`config.mk`:
```
export PLATFORM = asap7
export DESIGN_NAME = fu_arbiter
export DESIGN_NICKNAME = d
export VERILOG_FILES = /design/src/rtl/fu_pkg.sv /design/src/rtl/fu_arbiter_fu.sv /design/src/rtl/fu_arbiter.sv
export SDC_FILE = /design/constraint.sdc
export NUM_CORES = 1
export LEC_CHECK = 0
export BUFFER_PORTS_ARGS = -buffer_cell BUFx2_ASAP7_75t_R
export CAP_MARGIN = 20
export CORE_MARGIN = 1
export CORE_UTILIZATION = 45
export CORNER = BC
export CTS_CLUSTER_SIZE = 16
export DETAILED_ROUTE_END_ITERATION = 8
export PLACE_DENSITY_LB_ADDON = 0.2
export SYNTH_ARGS = -nofsm -noshare
export SYNTH_HDL_FRONTEND = slang
export SYNTH_SLANG_ARGS = --single-unit
```
`constraint.sdc`:
```
# times in ps, capacitances in fF
create_clock -name clk -period 990 [get_ports clk]
set_clock_uncertainty 5 [all_clocks]
set_input_delay 148.5 -clock clk [delete_from_list [all_inputs] [get_ports clk]]
set_output_delay 148.5 -clock clk [all_outputs]
set_load 2 [all_outputs]
```
`src/rtl/fu_pkg.sv`:
```
// ----------------------------------------------------------------------------
// fu_pkg: FS encodings, flag indices and arbiter FSM state shared by fu_arbiter.
// Rev 1.0
// ----------------------------------------------------------------------------
`default_nettype none

package fu_pkg;

  localparam logic [4:0] FS_ADD = 5'b00010;
  localparam logic [4:0] FS_SUB = 5'b00101;
  localparam logic [4:0] FS_AND = 5'b01000;
  localparam logic [4:0] FS_SHL = 5'b10000;
  localparam logic [4:0] FS_SHR = 5'b10001;

  localparam int FLAG_V = 3;
  localparam int FLAG_C = 2;
  localparam int FLAG_N = 1;
  localparam int FLAG_Z = 0;

  typedef enum logic [1:0] {
    ST_IDLE = 2'd0,
    ST_EXEC = 2'd1,
    ST_RESP = 2'd2
  } arb_state_e;

  typedef struct packed {
    logic [31:0] a;
    logic [31:0] b;
    logic [4:0]  fs;
    logic [4:0]  sh;
  } fu_op_t;

  function automatic logic [3:0] pack_flags(input logic v, input logic c,
                                            input logic n, input logic z);
    logic [3:0] flags;
    flags         = '0;
    flags[FLAG_V] = v;
    flags[FLAG_C] = c;
    flags[FLAG_N] = n;
    flags[FLAG_Z] = z;
    return flags;
  endfunction

endpackage

`default_nettype wire

```
`src/rtl/fu_arbiter_fu.sv`:
```
// ----------------------------------------------------------------------------
// FunctionUnit: 32-bit arithmetic / logic / barrel-shift unit with V,C,N,Z
// flags and shifter carry-outs. FS[4:3]: 00 arith, 01 logic, 1x shift. Rev 1.0
// ----------------------------------------------------------------------------
`default_nettype none

module FunctionUnit (
  input  logic [31:0] a,
  input  logic [31:0] b,
  input  logic [4:0]  fs,
  input  logic [4:0]  sh,
  output logic [31:0] f,
  output logic        v,
  output logic        c,
  output logic        n,
  output logic        z,
  output logic        lco,
  output logic        rco
);

  logic [31:0] bsel;
  logic [32:0] sum;
  logic [32:0] lsh;
  logic [32:0] rsh;

  always_comb begin
    f    = '0;
    v    = 1'b0;
    c    = 1'b0;
    lco  = 1'b0;
    rco  = 1'b0;
    bsel = '0;
    sum  = '0;
    lsh  = '0;
    rsh  = '0;
    case (fs[4:3])
      2'b00: begin
        // Arithmetic: F = A + Bsel + FS[0], Bsel chosen by FS[2:1].
        case (fs[2:1])
          2'b00:   bsel = '0;
          2'b01:   bsel = b;
          2'b10:   bsel = ~b;
          default: bsel = '1;
        endcase
        sum = {1'b0, a} + {1'b0, bsel} + {32'd0, fs[0]};
        f   = sum[31:0];
        c   = sum[32];
        v   = (a[31] == bsel[31]) && (sum[31] != a[31]);
      end
      2'b01: begin
        case (fs[2:1])
          2'b00:   f = a & b;
          2'b01:   f = a | b;
          2'b10:   f = a ^ b;
          default: f = ~a;
        endcase
      end
      default: begin
        // The extra bit of each 33-bit shift catches the last bit shifted out.
        if (!fs[0]) begin
          lsh = {1'b0, a} << sh;
          f   = lsh[31:0];
          lco = lsh[32];
        end else begin
          rsh = {a, 1'b0} >> sh;
          f   = rsh[32:1];
          rco = rsh[0];
        end
      end
    endcase
    n = f[31];
    z = (f == 32'd0);
  end

endmodule

`default_nettype wire

```
`src/rtl/fu_arbiter.sv`:
```
// ----------------------------------------------------------------------------
// fu_arbiter: shares one FunctionUnit between two valid/ready requesters.
// Macro FU_ARB_STICKY_FLAGS_EN adds sticky_clr / sticky_vc. Rev 1.0
// ----------------------------------------------------------------------------
`default_nettype none

module fu_arbiter
  import fu_pkg::*;
#(
  parameter int PRIO_FIXED = 0,
  parameter int TAG_W      = 4
) (
  input  logic             clk,
  input  logic             rst_n,
  input  logic             req0_valid,
  output logic             req0_ready,
  input  logic [31:0]      req0_a,
  input  logic [31:0]      req0_b,
  input  logic [4:0]       req0_fs,
  input  logic [4:0]       req0_sh,
  input  logic [TAG_W-1:0] req0_tag,
  input  logic             req1_valid,
  output logic             req1_ready,
  input  logic [31:0]      req1_a,
  input  logic [31:0]      req1_b,
  input  logic [4:0]       req1_fs,
  input  logic [4:0]       req1_sh,
  input  logic [TAG_W-1:0] req1_tag,
  output logic             rsp_valid,
  input  logic             rsp_ready,
  output logic             rsp_id,
  output logic [TAG_W-1:0] rsp_tag,
  output logic [31:0]      rsp_f,
  output logic [3:0]       rsp_flags,
  output logic             rsp_lco,
  output logic             rsp_rco
`ifdef FU_ARB_STICKY_FLAGS_EN
  ,
  input  logic             sticky_clr,
  output logic [1:0]       sticky_vc
`endif
);

  arb_state_e       state;
  logic             last_grant;
  fu_op_t           op;
  logic [TAG_W-1:0] op_tag;
  logic             op_id;
  logic             grant0;
  logic             grant1;

  logic [31:0] fu_f;
  logic        fu_v;
  logic        fu_c;
  logic        fu_n;
  logic        fu_z;
  logic        fu_lco;
  logic        fu_rco;

  // Round-robin favours requester 0 whenever requester 1 was served last.
  always_comb begin
    grant0 = req0_valid && (!req1_valid || (PRIO_FIXED != 0) || last_grant);
    grant1 = req1_valid && !grant0;
  end

  assign req0_ready = (state == ST_IDLE) && grant0;
  assign req1_ready = (state == ST_IDLE) && grant1;

  always_ff @(posedge clk or negedge rst_n) begin
    if (!rst_n) begin
      state      <= ST_IDLE;
      last_grant <= 1'b1;
      op         <= '0;
      op_tag     <= '0;
      op_id      <= 1'b0;
      rsp_valid  <= 1'b0;
      rsp_id     <= 1'b0;
      rsp_tag    <= '0;
      rsp_f      <= '0;
      rsp_flags  <= '0;
      rsp_lco    <= 1'b0;
      rsp_rco    <= 1'b0;
    end else begin
      case (state)
        ST_IDLE: begin
          if (req0_ready) begin
            op         <= '{a: req0_a, b: req0_b, fs: req0_fs, sh: req0_sh};
            op_tag     <= req0_tag;
            op_id      <= 1'b0;
            last_grant <= 1'b0;
            state      <= ST_EXEC;
          end else if (req1_ready) begin
            op         <= '{a: req1_a, b: req1_b, fs: req1_fs, sh: req1_sh};
            op_tag     <= req1_tag;
            op_id      <= 1'b1;
            last_grant <= 1'b1;
            state      <= ST_EXEC;
          end
        end
        ST_EXEC: begin
          rsp_f     <= fu_f;
          rsp_flags <= pack_flags(fu_v, fu_c, fu_n, fu_z);
          rsp_lco   <= fu_lco;
          rsp_rco   <= fu_rco;
          rsp_tag   <= op_tag;
          rsp_id    <= op_id;
          rsp_valid <= 1'b1;
          state     <= ST_RESP;
        end
        ST_RESP: begin
          if (rsp_ready) begin
            rsp_valid <= 1'b0;
            state     <= ST_IDLE;
          end
        end
        default: state <= ST_IDLE;
      endcase
    end
  end

`ifdef FU_ARB_STICKY_FLAGS_EN
  always_ff @(posedge clk or negedge rst_n) begin
    if (!rst_n) begin
      sticky_vc <= 2'b00;
    end else if (sticky_clr) begin
      sticky_vc <= 2'b00;
    end else if (state == ST_EXEC) begin
      sticky_vc <= sticky_vc | {fu_v, fu_c};
    end
  end
`endif

  FunctionUnit u_fu (
    .a   (op.a),
    .b   (op.b),
    .fs  (op.fs),
    .sh  (op.sh),
    .f   (fu_f),
    .v   (fu_v),
    .c   (fu_c),
    .n   (fu_n),
    .z   (fu_z),
    .lco (fu_lco),
    .rco (fu_rco)
  );

endmodule

`default_nettype wire

```
== After elaboration in Yosys (flattened, before gate mapping) ==
Index checks and enable logic that the tools add are counted.

* Bits of input ports: 161
* Word-level logic and storage cells: 74
* Flip-flop bits (word level): 126

* Add/sub/neg operators: 2
* Shifts and indexed selects: 2
* Bitwise gates (word level): 5
* Equal/unequal tests: 9
* Reductions and logical operators: 18
* Mux-type cells: 23

{| class="wikitable"
|+ Operators by type and width
! operator !! count
|-
| $pmux 32 s3 || 2
|-
| $mux 74 || 2
|-
| $mux 32 || 2
|-
| $not 32->32 || 2
|-
| $pmux 32 s2 || 1
|-
| $add 32x32->33 || 1
|-
| $add 33x1->33 || 1
|-
| $shl 32x5->33 || 1
|-
| $shr 33x5->33 || 1
|-
| $and 32x32->32 || 1
|-
| $logic_not 32->1 || 1
|-
| $or 32x32->32 || 1
|-
| $xor 32x32->32 || 1
|-
| $mux 1 || 9
|-
| $mux 4 || 2
|-
| $eq 2x1->1 const B || 3
|-
| $logic_not 2->1 || 3
|-
| $mux 2 || 3
|-
| $pmux 2 s3 || 1
|-
| $reduce_and 2->1 || 3
|-
| $logic_and 1x1->1 || 5
|-
| $eq 2x2->1 const B || 2
|-
| $reduce_bool 2->1 || 2
|-
| $ne 3x3->1 const B || 1
|-
| other kinds (7) || 8
|}

== Depth between registers and ports, before layout ==
Gate-level depths: netlist of the first run.

* Depth in word-level cells: 9
* Depth in mapped cells: 21
* Mapped depth without buffers: 16

== Modules after synthesis ==
From an unflattened synthesis of the first run, not the netlist that was laid out.

* Cell total of the unflattened synthesis: 2395
* Area total of the unflattened synthesis: 268.345 um^2

{| class="wikitable"
|+ Modules (own cells, without submodules)
! module !! cells an instance !! area an instance (um^2) !! instances
|-
| FunctionUnit || 1672 || 170.892 || 1
|-
| fu_arbiter || 723 || 97.453 || 1
|}

== Worst setup path after synthesis of the first run ==
Ideal clock, no wire load.

* Path kind: reg-to-reg
* Start: reg op[7] (netlist name)
* End: reg rsp_flags[0]
* Arrival time: 528.1 ps
* Path slack: 442.3 ps
* Path buffers: 5
* Stages on the path, launching flop included: 22
* Cells stage by stage: DFFASRHQNx1 BUFx2 BUFx3 BUFx2 BUFx2 BUFx2 AND2x2 AO21x1 FAx1 INVx1 FAx1 AND2x2 OA211x2 AOI21x1 AOI211x1 AO21x2 XNOR2x1 OA211x2 AND5x1 AND5x1 AND4x1 AO21x2

* Longest elaborated chain between the ends: 7
* Elaborated cells on any way between the ends: 10

{| class="wikitable"
|+ RTL lines
! what !! line !! source
|-
| start: declaration || fu_arbiter.sv:46 || <nowiki>fu_op_t op;</nowiki>
|-
| start signal: assignment || fu_arbiter.sv:87 || <nowiki>op <= '{a: req0_a, b: req0_b, fs: req0_fs, sh: req0_sh};</nowiki>
|-
| start signal: assignment || fu_arbiter.sv:93 || <nowiki>op <= '{a: req1_a, b: req1_b, fs: req1_fs, sh: req1_sh};</nowiki>
|-
| $eq 2x2->1, or another cell as far along || fu_arbiter_fu.sv:39, fu_arbiter_fu.sv:51 ||
|-
| $pmux 32 s3 || fu_arbiter_fu.sv:39 || <nowiki>case (fs[2:1])</nowiki>
|-
| $mux 32 || fu_arbiter_fu.sv:36 || <nowiki>case (fs[4:3])</nowiki>
|-
| $add 32x32->33 || fu_arbiter_fu.sv:45 || <nowiki>sum = {1'b0, a} + {1'b0, bsel} + {32'd0, fs[0]};</nowiki>
|-
| $add 33x1->33 || fu_arbiter_fu.sv:45 ||
|-
| $pmux 32 s2 * || fu_arbiter_fu.sv:36 ||
|-
| $logic_not 32->1 * || fu_arbiter_fu.sv:72 || <nowiki>z = (f == 32'd0);</nowiki>
|-
| end signal: assignment || fu_arbiter.sv:102 || <nowiki>rsp_flags <= pack_flags(fu_v, fu_c, fu_n, fu_z);</nowiki>
|-
| end: declaration || fu_arbiter.sv:34 || <nowiki>output logic [3:0] rsp_flags,</nowiki>
|}

Every way passes the cells marked *; elsewhere a longest branch is shown, timed or not. The select of a mux whose other input is x is not followed.
A chain may end at the register's enable or synchronous reset.

== Worst setup path in the final report of the first run ==
Same ends and word-level chain as after synthesis.

==> summary.txt, run 1 <==
Run status
  • Status: finished clean

Finish
  • Final net count: between 2000 and 2500
  • Commonest cells after routing, fill and taps aside: OA21x2 (207), BUFx2 (205), OA211x2 (178), AO21x1 (145), INVx1 (141)
  • Multi-input gate area: 168 um2
  • Commonest non-fill, non-tap cell in the layout: OA21x2
  • Area Growth Syn to Fin: 8.33%
  • Storage cell area: around 47 um2
  • Post-Route Utilization: 0.494
  • Fillers: 2837
  • Share of cells above drive strength 1: 0.463
  • Diode count: 0

Clocking
  • Worst-Skew Late Latency: 66 ps
  • Clock Path Buffers: 2
  • Post_cts resized: 0
  • Number of buffers created by CTS: 17
  • Reg clk slew, reported paths: ~10 ps
  • CTS Hold Bufs: 0
  • Num Clock Sinks: 125
  • Post-CTS Setup Bufs: 0
  • H-tree Lvls: 4
  • CTS tree: built
  • Root Buffer: BUFx8

Floorplan
  • Core ar.: 519 um2
  • Starting Density: 0.456
  • DIE AREA: between 600 and 700 um2
  • Chip width: 24.9 um
  • Die Ht: roughly 25 um
  • Row Count: 84
  • I/O pin count: approximately 210

Placed design
  • RD Place Congestion: 0.697
  • Placement Setup Slack: 496 ps
  • # port buffers: between 200 and 250
  • Post-DP HPWL: 6.28 mm

Route
  • Final wirelength: 8.13 mm
  • Wl on M2: approximately 2.8 mm
  • Total number of vias: 21800
  • Wire length on M3: 3.55 mm
  • DRT Pass-1 Iters: 4
  • DRT antenna net count: 0
  • Routed length per instance: 3.50 um
  • M4 wire len: between 1 and 1.5 mm
  • DRC: 0
  • Vias per cell: 9.38
  • Initial DRC Count: 881

Worst setup path
  • Critical path class: flip-flop to flip-flop
  • Worst setup EP type: flip-flop
  • Crit-path cells: BUFx6f, AND2x2, AOI21x1, XNOR2x2, OR4x1, OAI21x1, NOR3x1, NAND2x1, AND5x1, AND4x1, AND4x1, AO21x2
  • Critical Path AT: 556 ps
  • Flop2flop setup slack: roughly 480 ps
  • Slowest-stage cell, CP: DFFASRHQNx1
  • Crit path buf inv count: 1
  • CP dominant cell by count: AND4x1
  • Startpoint Class: flip-flop
  • Slowest Stage Delay on Critical Path: approximately 95 ps
  • Crit Path Max Fanout: 93
  • Crit-path leading delay family: simple AND/OR/NAND/NOR gates
  • Critical Path RT: ~1000 ps

Synth
  • Cell Area, Synth: 237 um2
  • Post-Syn Instances: 1965
  • Synthesized area per cell: 0.120 um2
  • Flops & latches, synth: between 100 and 150
  • Adder-Cell Fraction of Synth Area: 0.0228
  • Async SR Flop Fraction: 1.00
  • Ys Warns: 1
  • Sequential area share after synthesis: 0.200
  • XOR/XNOR share of the synthesized area: 0.0286
  • Cell variety after synth: about 50
  • Main combinational cell family by area after synthesis: compound AO/OA/AOI/OAI gates
  • Simple-Gate Fraction of Synth Area: 0.224
  • Prevailing post-synth register cell: DFFASRHQNx1
  • Compound-gate portion of the synthesized area: 0.436

Global routing
  • Gr usage total: 0.155
  • Congestion Overflow GR: 0
  • Largest net degree at the start of global routing: 137
  • First-pass GRT wire length: 11.6 mm
  • Vias in the first global route: 18600

STA
  • Worst slew pin tran: 242 ps
  • Final setup margin: approximately 480 ps
  • Fin. Hold Viols: 0
  • RSZ-0062 raised after global routing: no
  • Final setup fails: 0
  • Post-route clock period utilization: 0.519
  • Hold Slack: between 30 and 40 ps
  • FMAX: about 1.9 GHz
  • Tmin final: about 510 ps
  • Final setup TNS: 0 ps
  • Pins over their slew limit: 0
  • Max_slew headroom: 0.244

Run
  • MaxCap Viol Count: 0

Worst hold path
  • Hold Path Class: flip-flop to flip-flop
-- per-stage QoR --
stage / std cells / cell area, um2
after global routing: 2321 / 256
after global placement: 2289 / 249
after CTS: 2321 / 256
after detailed placement: 2289 / 249
final: 2321 / 256
after floorplan: 2089 / 242
-- cells by family (layout without fill, tap and decap cells) --
group / count (synthesis) / in the layout
buf+inv: 334 / 398
compound gates: 841 / 841
flops: 125 / 125
other cells: 1 / 125
simple gates: 582 / 582
fa+ha+maj: 40 / 40
xor+xnor: 42 / 42
-- synthesized netlist by cell type, types with 23 or more instances --
| library cell | count | area share |
|---|---|---|
| OA21x2 | 207 | 0.089 |
| OA211x2 | 178 | 0.088 |
| BUFx2 | 169 | 0.052 |
| AO21x1 | 145 | 0.054 |
| INVx1 | 141 | 0.026 |
| OR3x1 | 138 | 0.051 |
| DFFASRHQNx1 | 125 | 0.20 |
| NAND2x1 | 109 | 0.040 |
| AND2x2 | 94 | 0.035 |
| OR2x2 | 69 | 0.025 |
| NOR2x1 | 63 | 0.023 |
| OA222x2 | 56 | 0.041 |
| AO221x1 | 54 | 0.033 |
| AND3x1 | 45 | 0.017 |
| MAJx2 | 38 | 0.021 |
| OAI21x1 | 38 | 0.019 |
| XNOR2x2 | 36 | 0.024 |
| AOI21x1 | 29 | 0.014 |
| AOI211x1 | 28 | 0.021 |
| AO22x1 | 23 | 0.013 |
-- worst paths after layout --
kind,startpoint,to,cells after the start
max,op[7],rsp_flags[0],12
min,rsp_f[22],rsp_f[22],1
max reg2reg,op[7],rsp_flags[0],12
min reg2reg,rsp_f[22],rsp_f[22],1
max in group asynchronous,rst_n,last_grant,1
min in group asynchronous,rst_n,op[3],1
-- metal layers --
| layer | track usage | up-vias | part of all wire |
|---|---|---|---|
| M5 | 0.0552 | 16 | 0.052 |
| M7 | 0 | - | 0 |
| M4 | 0.0695 | 278 | 0.17 |
| M3 | 0.277 | 2228 | 0.44 |
| M1 | - | 7583 | - |
| M2 | 0.362 | 11700 | 0.34 |
| M6 | 0.000506 | 0 | 0.0012 |
-- sequential cells by signal (all words and copies together) (netlist names), 2 cells and up --
signal,count
rsp_tag,4
rsp_f,31
op_tag,4
op,74
rsp_flags,4
state,2
-- cell type report --
class,instances,area share
clock buffers,19,0.0223
clock inverters,13,0.00642
inverters,145,0.0250
multi-input cells,1505,0.657
flip-flops and latches,125,0.185
well taps,168,0.0191
tie cells,125,0.0213
repair buffers,221,0.0644
Power of run 1 is not shown: default switching activity piles up to over one toggle a cycle in this logic, so the estimate is an artifact.
==> run 2: changes to the inputs <==
==> constraint.sdc (replaced) <==
# times in ps, capacitances in fF
create_clock -name clk -period 531 [get_ports clk]
set_clock_uncertainty 5 [all_clocks]
set_input_delay 79.65 -clock clk [delete_from_list [all_inputs] [get_ports clk]]
set_output_delay 79.65 -clock clk [all_outputs]
set_load 2 [all_outputs]
==> run 2 against run 1 <==
Effect of this change:
- flip-flop and latch count is the same
- critical endpoint unchanged
- fmax grew 9.7%
- clock-buffer cell count stayed put
- first-iteration DRC count decreased by 10%
- global-route usage is essentially flat
- critical path type unchanged
- cell count up 0.47%
- design area is 0.28% higher
- worst setup slack got worse by 410 ps
==> summary.txt, run 2 (synthesis results as in run 1) <==
Route
  • DRC: 0 (unchanged)
  • Final wirelength: 8.17 mm (was 8.13 mm)
  • Vias per cell: 9.41 (was 9.38)
  • Total number of vias: 21900 (was 21800)
  • DRT Pass-1 Iters: 6 (was 4)
  • Routed length per instance: 3.50 um (about the same)
  • Initial DRC Count: 792 (was 881)
  • DRT antenna net count: 0 (unchanged)

STA
  • Max_slew headroom: 0.210 (was 0.244)
  • Final setup TNS: 0 ps (unchanged)
  • Post-route clock period utilization: 0.883 (was 0.519)
  • Worst slew pin tran: 253 ps (was 242 ps)
  • Final setup fails: 0 (unchanged)
  • Tmin final: 469 ps (was 514 ps)
  • RSZ-0062 raised after global routing: no (unchanged)
  • Pins over their slew limit: 0 (unchanged)
  • Fin. Hold Viols: 0 (unchanged)
  • FMAX: 2.13 GHz (was 1.94 GHz)

Worst hold path
  • Hold Path Origin: req0_a[10] (was rsp_f[22])
  • Hold Path Class: input port to flip-flop (was flip-flop to flip-flop)
  • Hold EP: op[52] (was rsp_f[22])
  • Hold Path Cell Cnt: 2 (was 1)

Global routing
  • First-pass GRT wire length: 11.6 mm (about the same)
  • M2 Use GR: 0.365 (was 0.362)
  • Congestion Overflow GR: 0 (unchanged)
  • Vias in the first global route: 18400 (was 18600)
  • Gr usage total: 0.155 (about the same)
  • M4 Track Usage GR: 0.0666 (was 0.0695)
  • M3 Use GR: 0.286 (was 0.277)
  • Largest net degree at the start of global routing: 87 (was 137)
  • Grt peak-use layer: M2 (unchanged)

Finish
  • Post-Route Utilization: 0.495 (was 0.494)
  • Biggest register: op (unchanged)
  • Top flop regs: op (74), rsp_f (31) (unchanged)
  • Commonest cells after routing, fill and taps aside: OA21x2 (207), BUFx2 (205), OA211x2 (178), AO21x1 (145), INVx1 (140) (was OA21x2 (207), BUFx2 (205), OA211x2 (178), AO21x1 (145), INVx1 (141))
  • Final net count: 2315 (was 2303)
  • Fillers: 2825 (was 2837)
  • Share of cells above drive strength 1: 0.466 (was 0.463)
  • Commonest non-fill, non-tap cell in the layout: OA21x2 (unchanged)
  • Area Growth Syn to Fin: 8.63% (was 8.33%)
  • Post-route cell area: 257 um2 (was 256 um2)
  • Post-route non-filler standard cell count: 2332 (was 2321)
  • Max reg flops: 74 (unchanged)
  • Diode count: 0 (unchanged)

Clocking
  • Worst-Skew Late Latency: 70 ps (was 66 ps)
  • H-tree Lvls: 4 (unchanged)
  • Number of buffers created by CTS: 17 (unchanged)
  • Num Clock Sinks: 125 (unchanged)
  • Clock Path Buffers: 2 (unchanged)
  • CTS tree: built (unchanged)
  • Post-CTS Setup Bufs: 0 (unchanged)
  • Post_cts resized: 0 (unchanged)
  • Root Buffer: BUFx8 (unchanged)
  • CTS Hold Bufs: 0 (unchanged)
  • Reg clk slew, reported paths: 11 ps (was 10 ps)

Worst setup path
  • Crit-path cells: BUFx6f, INVx2, OA211x2, OA31x2, AO211x2, AO21x2, AOI221x1, OA211x2, XNOR2x1, OA211x2, AND5x1, AO21x2 (was BUFx6f, AND2x2, AOI21x1, XNOR2x2, OR4x1, OAI21x1, NOR3x1, NAND2x1, AND5x1, AND4x1, AND4x1, AO21x2)
  • Crit Path Max Fanout: 86 (was 93)
  • R2r worst-path depth: 12 (unchanged)
  • Crit-path leading delay family: compound AO/OA/AOI/OAI gates (was simple AND/OR/NAND/NOR gates)
  • Slowest-stage cell, CP: INVx2 (was DFFASRHQNx1)
  • Crit path buf inv count: 2 (was 1)
  • Critical path class: flip-flop to flip-flop (unchanged)
  • Startpoint Class: flip-flop (unchanged)
  • Critical Path AT: 510 ps (was 556 ps)
  • R2r endpoint: rsp_flags[0] (unchanged)
  • Flop2flop setup slack: 62 ps (was 476 ps)
  • RR Startpoint: op[7] (unchanged)
  • Slowest Stage Delay on Critical Path: 63 ps (was 95 ps)
  • Worst setup EP type: flip-flop (unchanged)
  • CP dominant cell by count: OA211x2 (was AND4x1)
  • Critical Path RT: 572 ps (was 1032 ps)

Floorplan
  • Chip width: 24.9 um (unchanged)
  • DIE AREA: 622 um2 (unchanged)
  • Core ar.: 519 um2 (unchanged)
  • Die Ht: 24.9 um (unchanged)
  • Starting Density: 0.456 (unchanged)
  • Row Count: 84 (unchanged)
  • I/O pin count: 207 (unchanged)

Placed design
  • Post-DP HPWL: 6.41 mm (was 6.28 mm)
  • # port buffers: 206 (unchanged)
  • RD Place Congestion: 0.661 (was 0.697)
  • Placement Cell Area: 250 um2 (was 249 um2)
  • DP Cell Count: 2301 (was 2289)

Run status
  • Status: finished clean (unchanged)

Run
  • MaxCap Viol Count: 0 (unchanged)
## run 2: cell types whose count changed in the layout (fill, tap and decap cells not counted)
cell,previous run,this run
BUFx3,13,21
BUFx6f,3,7
CKINVDCx5p33,2,0
INVx1,141,140
INVx2,4,5
INVx3,3,4
INVx4,2,3
INVx5,6,5
## run 2: worst register-to-register path: stages, from the launching register on
cell and delay (ps):
DFFASRHQNx1 45, BUFx6f 34, INVx2 95, OA211x2 60, OA31x2 19, AO211x2 17, AO21x2 24, AOI221x1 27
OA211x2 33, XNOR2x1 19, OA211x2 21, AND5x1 30, AO21x2 16
## run 2: through the flow
step	setup WS [ps]	hold WS, ps
after floorplan	1.15	32.3
final	62.1	18.2
after global routing	41.4	14.6
after CTS	54.6	19.5
after global placement	59.7	34.8
after detailed placement	55.9	35.1
## run 2: how the worst max path moves through the flow
stage	to	depth (start not counted)	from
2_1_floorplan	rsp_flags[0]	21	op[7]
3_3_place_gp	rsp_flags[0]	12	op[7]
3_5_place_dp	rsp_flags[0]	12	op[7]
4_1_cts	rsp_flags[0]	12	op[7]
5_1_grt	rsp_flags[0]	12	op[7]
6_report	rsp_flags[0]	12	op[7]
## run 2: per-layer routing
metal	vias to the layer above	wire length [um]
M7	-	3
M6	2	13
M5	8	314
M4	200	1280
M3	2127	3700
M2	12000	2860
M1	7605	-
## run 2: layout make-up
type	instances	area, um2	share of cell area
Multi-Input combinational cell	1505	168	0.655
Clock buffer	19	5.72	0.0222
Tie cell	125	5.47	0.0213
Timing Repair Buffer	233	17.8	0.0692
Tap cell	168	4.90	0.0190
Inverter	145	6.42	0.0249
Sequential cell	125	47.4	0.184
Clock inverter	12	1.06	0.00414
Power of run 2 is left out for the same reason.
==> run 3: changes to the inputs <==
--- a/config.mk
+++ b/config.mk
@@ -8,7 +8,7 @@
 export BUFFER_PORTS_ARGS = -buffer_cell BUFx2_ASAP7_75t_R
 export CAP_MARGIN = 20
 export CORE_MARGIN = 1
-export CORE_UTILIZATION = 45
+export CORE_UTILIZATION = 40
 export CORNER = BC
 export CTS_CLUSTER_SIZE = 16
 export DETAILED_ROUTE_END_ITERATION = 8
==> run 3 against run 2 <==
Effect of this change:
- critical endpoint unchanged
- non-clock buffer count is 4 higher
- clock-buffer cell count is 2 higher
- first-iteration DRC count is 13% lower
- register-to-register slack better by 21 ps
- routed wire length is 4.2% higher
- design area is 0.41% higher
- die area is 11% higher
- cell count is 0.64% higher
- critical path depth stayed put
- flip-flop and latch count stayed put
- highest routed layer is now M6
- fmax is 4.8% higher
- worst setup slack better by 21 ps
==> summary.txt, run 3 (synthesis results as in run 1) <==
Run status
  • Status: finished clean (unchanged)

Worst hold path
  • Hold Path Class: input port to flip-flop (unchanged)

Worst setup path
  • Slowest Stage Delay on Critical Path: 63 ps (about the same)
  • Crit-path cells: BUFx6f, AND2x2, AO21x1, OR4x2, NOR3x1, AND2x2, AOI221x1, NAND2x1, AND5x1, AND4x1, AND4x1, AO21x2 (was BUFx6f, INVx2, OA211x2, OA31x2, AO211x2, AO21x2, AOI221x1, OA211x2, XNOR2x1, OA211x2, AND5x1, AO21x2)
  • Startpoint Class: flip-flop (unchanged)
  • Crit-path leading delay family: simple AND/OR/NAND/NOR gates (was compound AO/OA/AOI/OAI gates)
  • Critical path class: flip-flop to flip-flop (unchanged)
  • Critical Path RT: 572 ps (about the same)
  • Crit path buf inv count: 1 (was 2)
  • Critical Path AT: 489 ps (was 510 ps)
  • Slowest-stage cell, CP: DFFASRHQNx1 (was INVx2)
  • Crit Path Max Fanout: 79 (was 86)
  • Worst setup EP type: flip-flop (unchanged)

Global routing
  • Congestion Overflow GR: 0 (unchanged)
  • Vias in the first global route: 18700 (was 18400)
  • First-pass GRT wire length: 12.0 mm (was 11.6 mm)
  • Largest net degree at the start of global routing: 80 (was 87)
  • Gr usage total: 0.143 (was 0.155)

Finish
  • Share of cells above drive strength 1: 0.467 (was 0.466)
  • Commonest cells after routing, fill and taps aside: OA21x2 (207), BUFx2 (205), OA211x2 (178), AO21x1 (145), INVx1 (141) (was OA21x2 (207), BUFx2 (205), OA211x2 (178), AO21x1 (145), INVx1 (140))
  • Area Growth Syn to Fin: 9.07% (was 8.63%)
  • Commonest non-fill, non-tap cell in the layout: OA21x2 (unchanged)
  • Max reg flops: 74 (unchanged)
  • Diode count: 0 (unchanged)
  • Fillers: 3097 (was 2825)
  • Top flop regs: op (74), rsp_f (31) (unchanged)
  • Multi-input gate area: 168 um2 (unchanged)
  • Biggest register: op (unchanged)
  • Final net count: 2319 (was 2315)
  • Storage cell area: 47.4 um2 (unchanged)

Clocking
  • Reg clk slew, reported paths: 11 ps (about the same)
  • Post_cts resized: 0 (unchanged)
  • Clock Path Buffers: 2 (unchanged)
  • Post-CTS Setup Bufs: 0 (unchanged)
  • CTS Hold Bufs: 0 (unchanged)
  • H-tree Lvls: 4 (unchanged)
  • Worst-Skew Late Latency: 66 ps (was 70 ps)
  • Num Clock Sinks: 125 (unchanged)
  • Number of buffers created by CTS: 17 (unchanged)
  • Root Buffer: BUFx8 (unchanged)
  • CTS tree: built (unchanged)

STA
  • FMAX: 2.23 GHz (was 2.13 GHz)
  • Fin. Hold Viols: 0 (unchanged)
  • Pins over their slew limit: 0 (unchanged)
  • Post-route clock period utilization: 0.843 (was 0.883)
  • Tmin final: 448 ps (was 469 ps)
  • Max_slew headroom: 0.194 (was 0.210)
  • RSZ-0062 raised after global routing: no (unchanged)
  • Worst slew pin tran: 258 ps (was 253 ps)
  • Final setup TNS: 0 ps (unchanged)
  • Final setup fails: 0 (unchanged)

Route
  • Highest routed metal layer: M6 (was M7)
  • DRT Pass-1 Iters: 5 (was 6)
  • Wire length on M3: 3.83 mm (was 3.70 mm)
  • Routed length per instance: 3.63 um (was 3.50 um)
  • Final wirelength: 8.51 mm (was 8.17 mm)
  • Vias per cell: 9.42 (was 9.41)
  • DRC: 0 (unchanged)
  • Initial DRC Count: 693 (was 792)
  • M4 wire len: 1.26 mm (was 1.28 mm)
  • Wl on M2: 3.06 mm (was 2.86 mm)
  • Total number of vias: 22100 (was 21900)
  • DRT antenna net count: 0 (unchanged)

Floorplan
  • Core ar.: 584 um2 (was 519 um2)
  • Chip width: 26.3 um (was 24.9 um)
  • Row Count: 89 (was 84)
  • DIE AREA: 693 um2 (was 622 um2)
  • Die Ht: 26.3 um (was 24.9 um)
  • Starting Density: 0.405 (was 0.456)
  • I/O pin count: 207 (unchanged)

Run
  • MaxCap Viol Count: 0 (unchanged)

Placed design
  • Post-DP HPWL: 6.66 mm (was 6.41 mm)
  • RD Place Congestion: 0.683 (was 0.661)
  • # port buffers: 206 (unchanged)
[run 3: layout make-up]
type	instances	share of cell area
multi-input combinational	1505	0.652
sequential	125	0.184
timing repair buffer	237	0.0701
inverter	145	0.0248
clock buffer	21	0.0235
tie	125	0.0212
tap	178	0.0201
clock inverter	11	0.00463
[run 3: worst reg2reg max path, stage by stage, from the launching register on]
cell and delay, ps:
DFFASRHQNx1 63, BUFx6f 35, AND2x2 70, AO21x1 24, OR4x2 45, NOR3x1 21, AND2x2 20, AOI221x1 29
NAND2x1 21, AND5x1 34, AND4x1 24, AND4x1 24, AO21x2 15
[run 3: per-layer routing]
metal,up-vias,track usage
M7,-,0
M6,0,0
M5,2,0.0426
M4,258,0.0622
M3,2062,0.264
M2,12200,0.333
M1,7613,-
[run 3: through the flow]
step | instance area [um2] | hold slack (ps) | setup slack, ps | util | std cells
after detailed placement | 251 | 35.0 | 94.9 | 0.430 | 2315
after global routing | 258 | 21.0 | 76.0 | 0.442 | 2347
after CTS | 258 | 15.8 | 84.3 | 0.442 | 2347
after global placement | 251 | 33.7 | 90.9 | 0.430 | 2315
after floorplan | 242 | 32.3 | 1.15 | - | 2089
final | 258 | 22.8 | 83.4 | 0.442 | 2347
[run 3: final timing paths]
| kind | cells past startpoint | end | start | slack (ps) |
|---|---|---|---|---|
| setup / recovery | 12 | rsp_flags[0] | op[6] | 83 |
| hold / removal | 2 | op[20] | req0_b[10] | 23 |
| setup reg to reg | 12 | rsp_flags[0] | op[6] | 83 |
| hold reg to reg | 1 | rsp_flags[1] | rsp_flags[1] | 35 |
| max in group asynchronous | 1 | last_grant | rst_n | 381 |
| min in group asynchronous | 1 | op[26] | rst_n | 35 |
Power of run 3 is left out for the same reason.
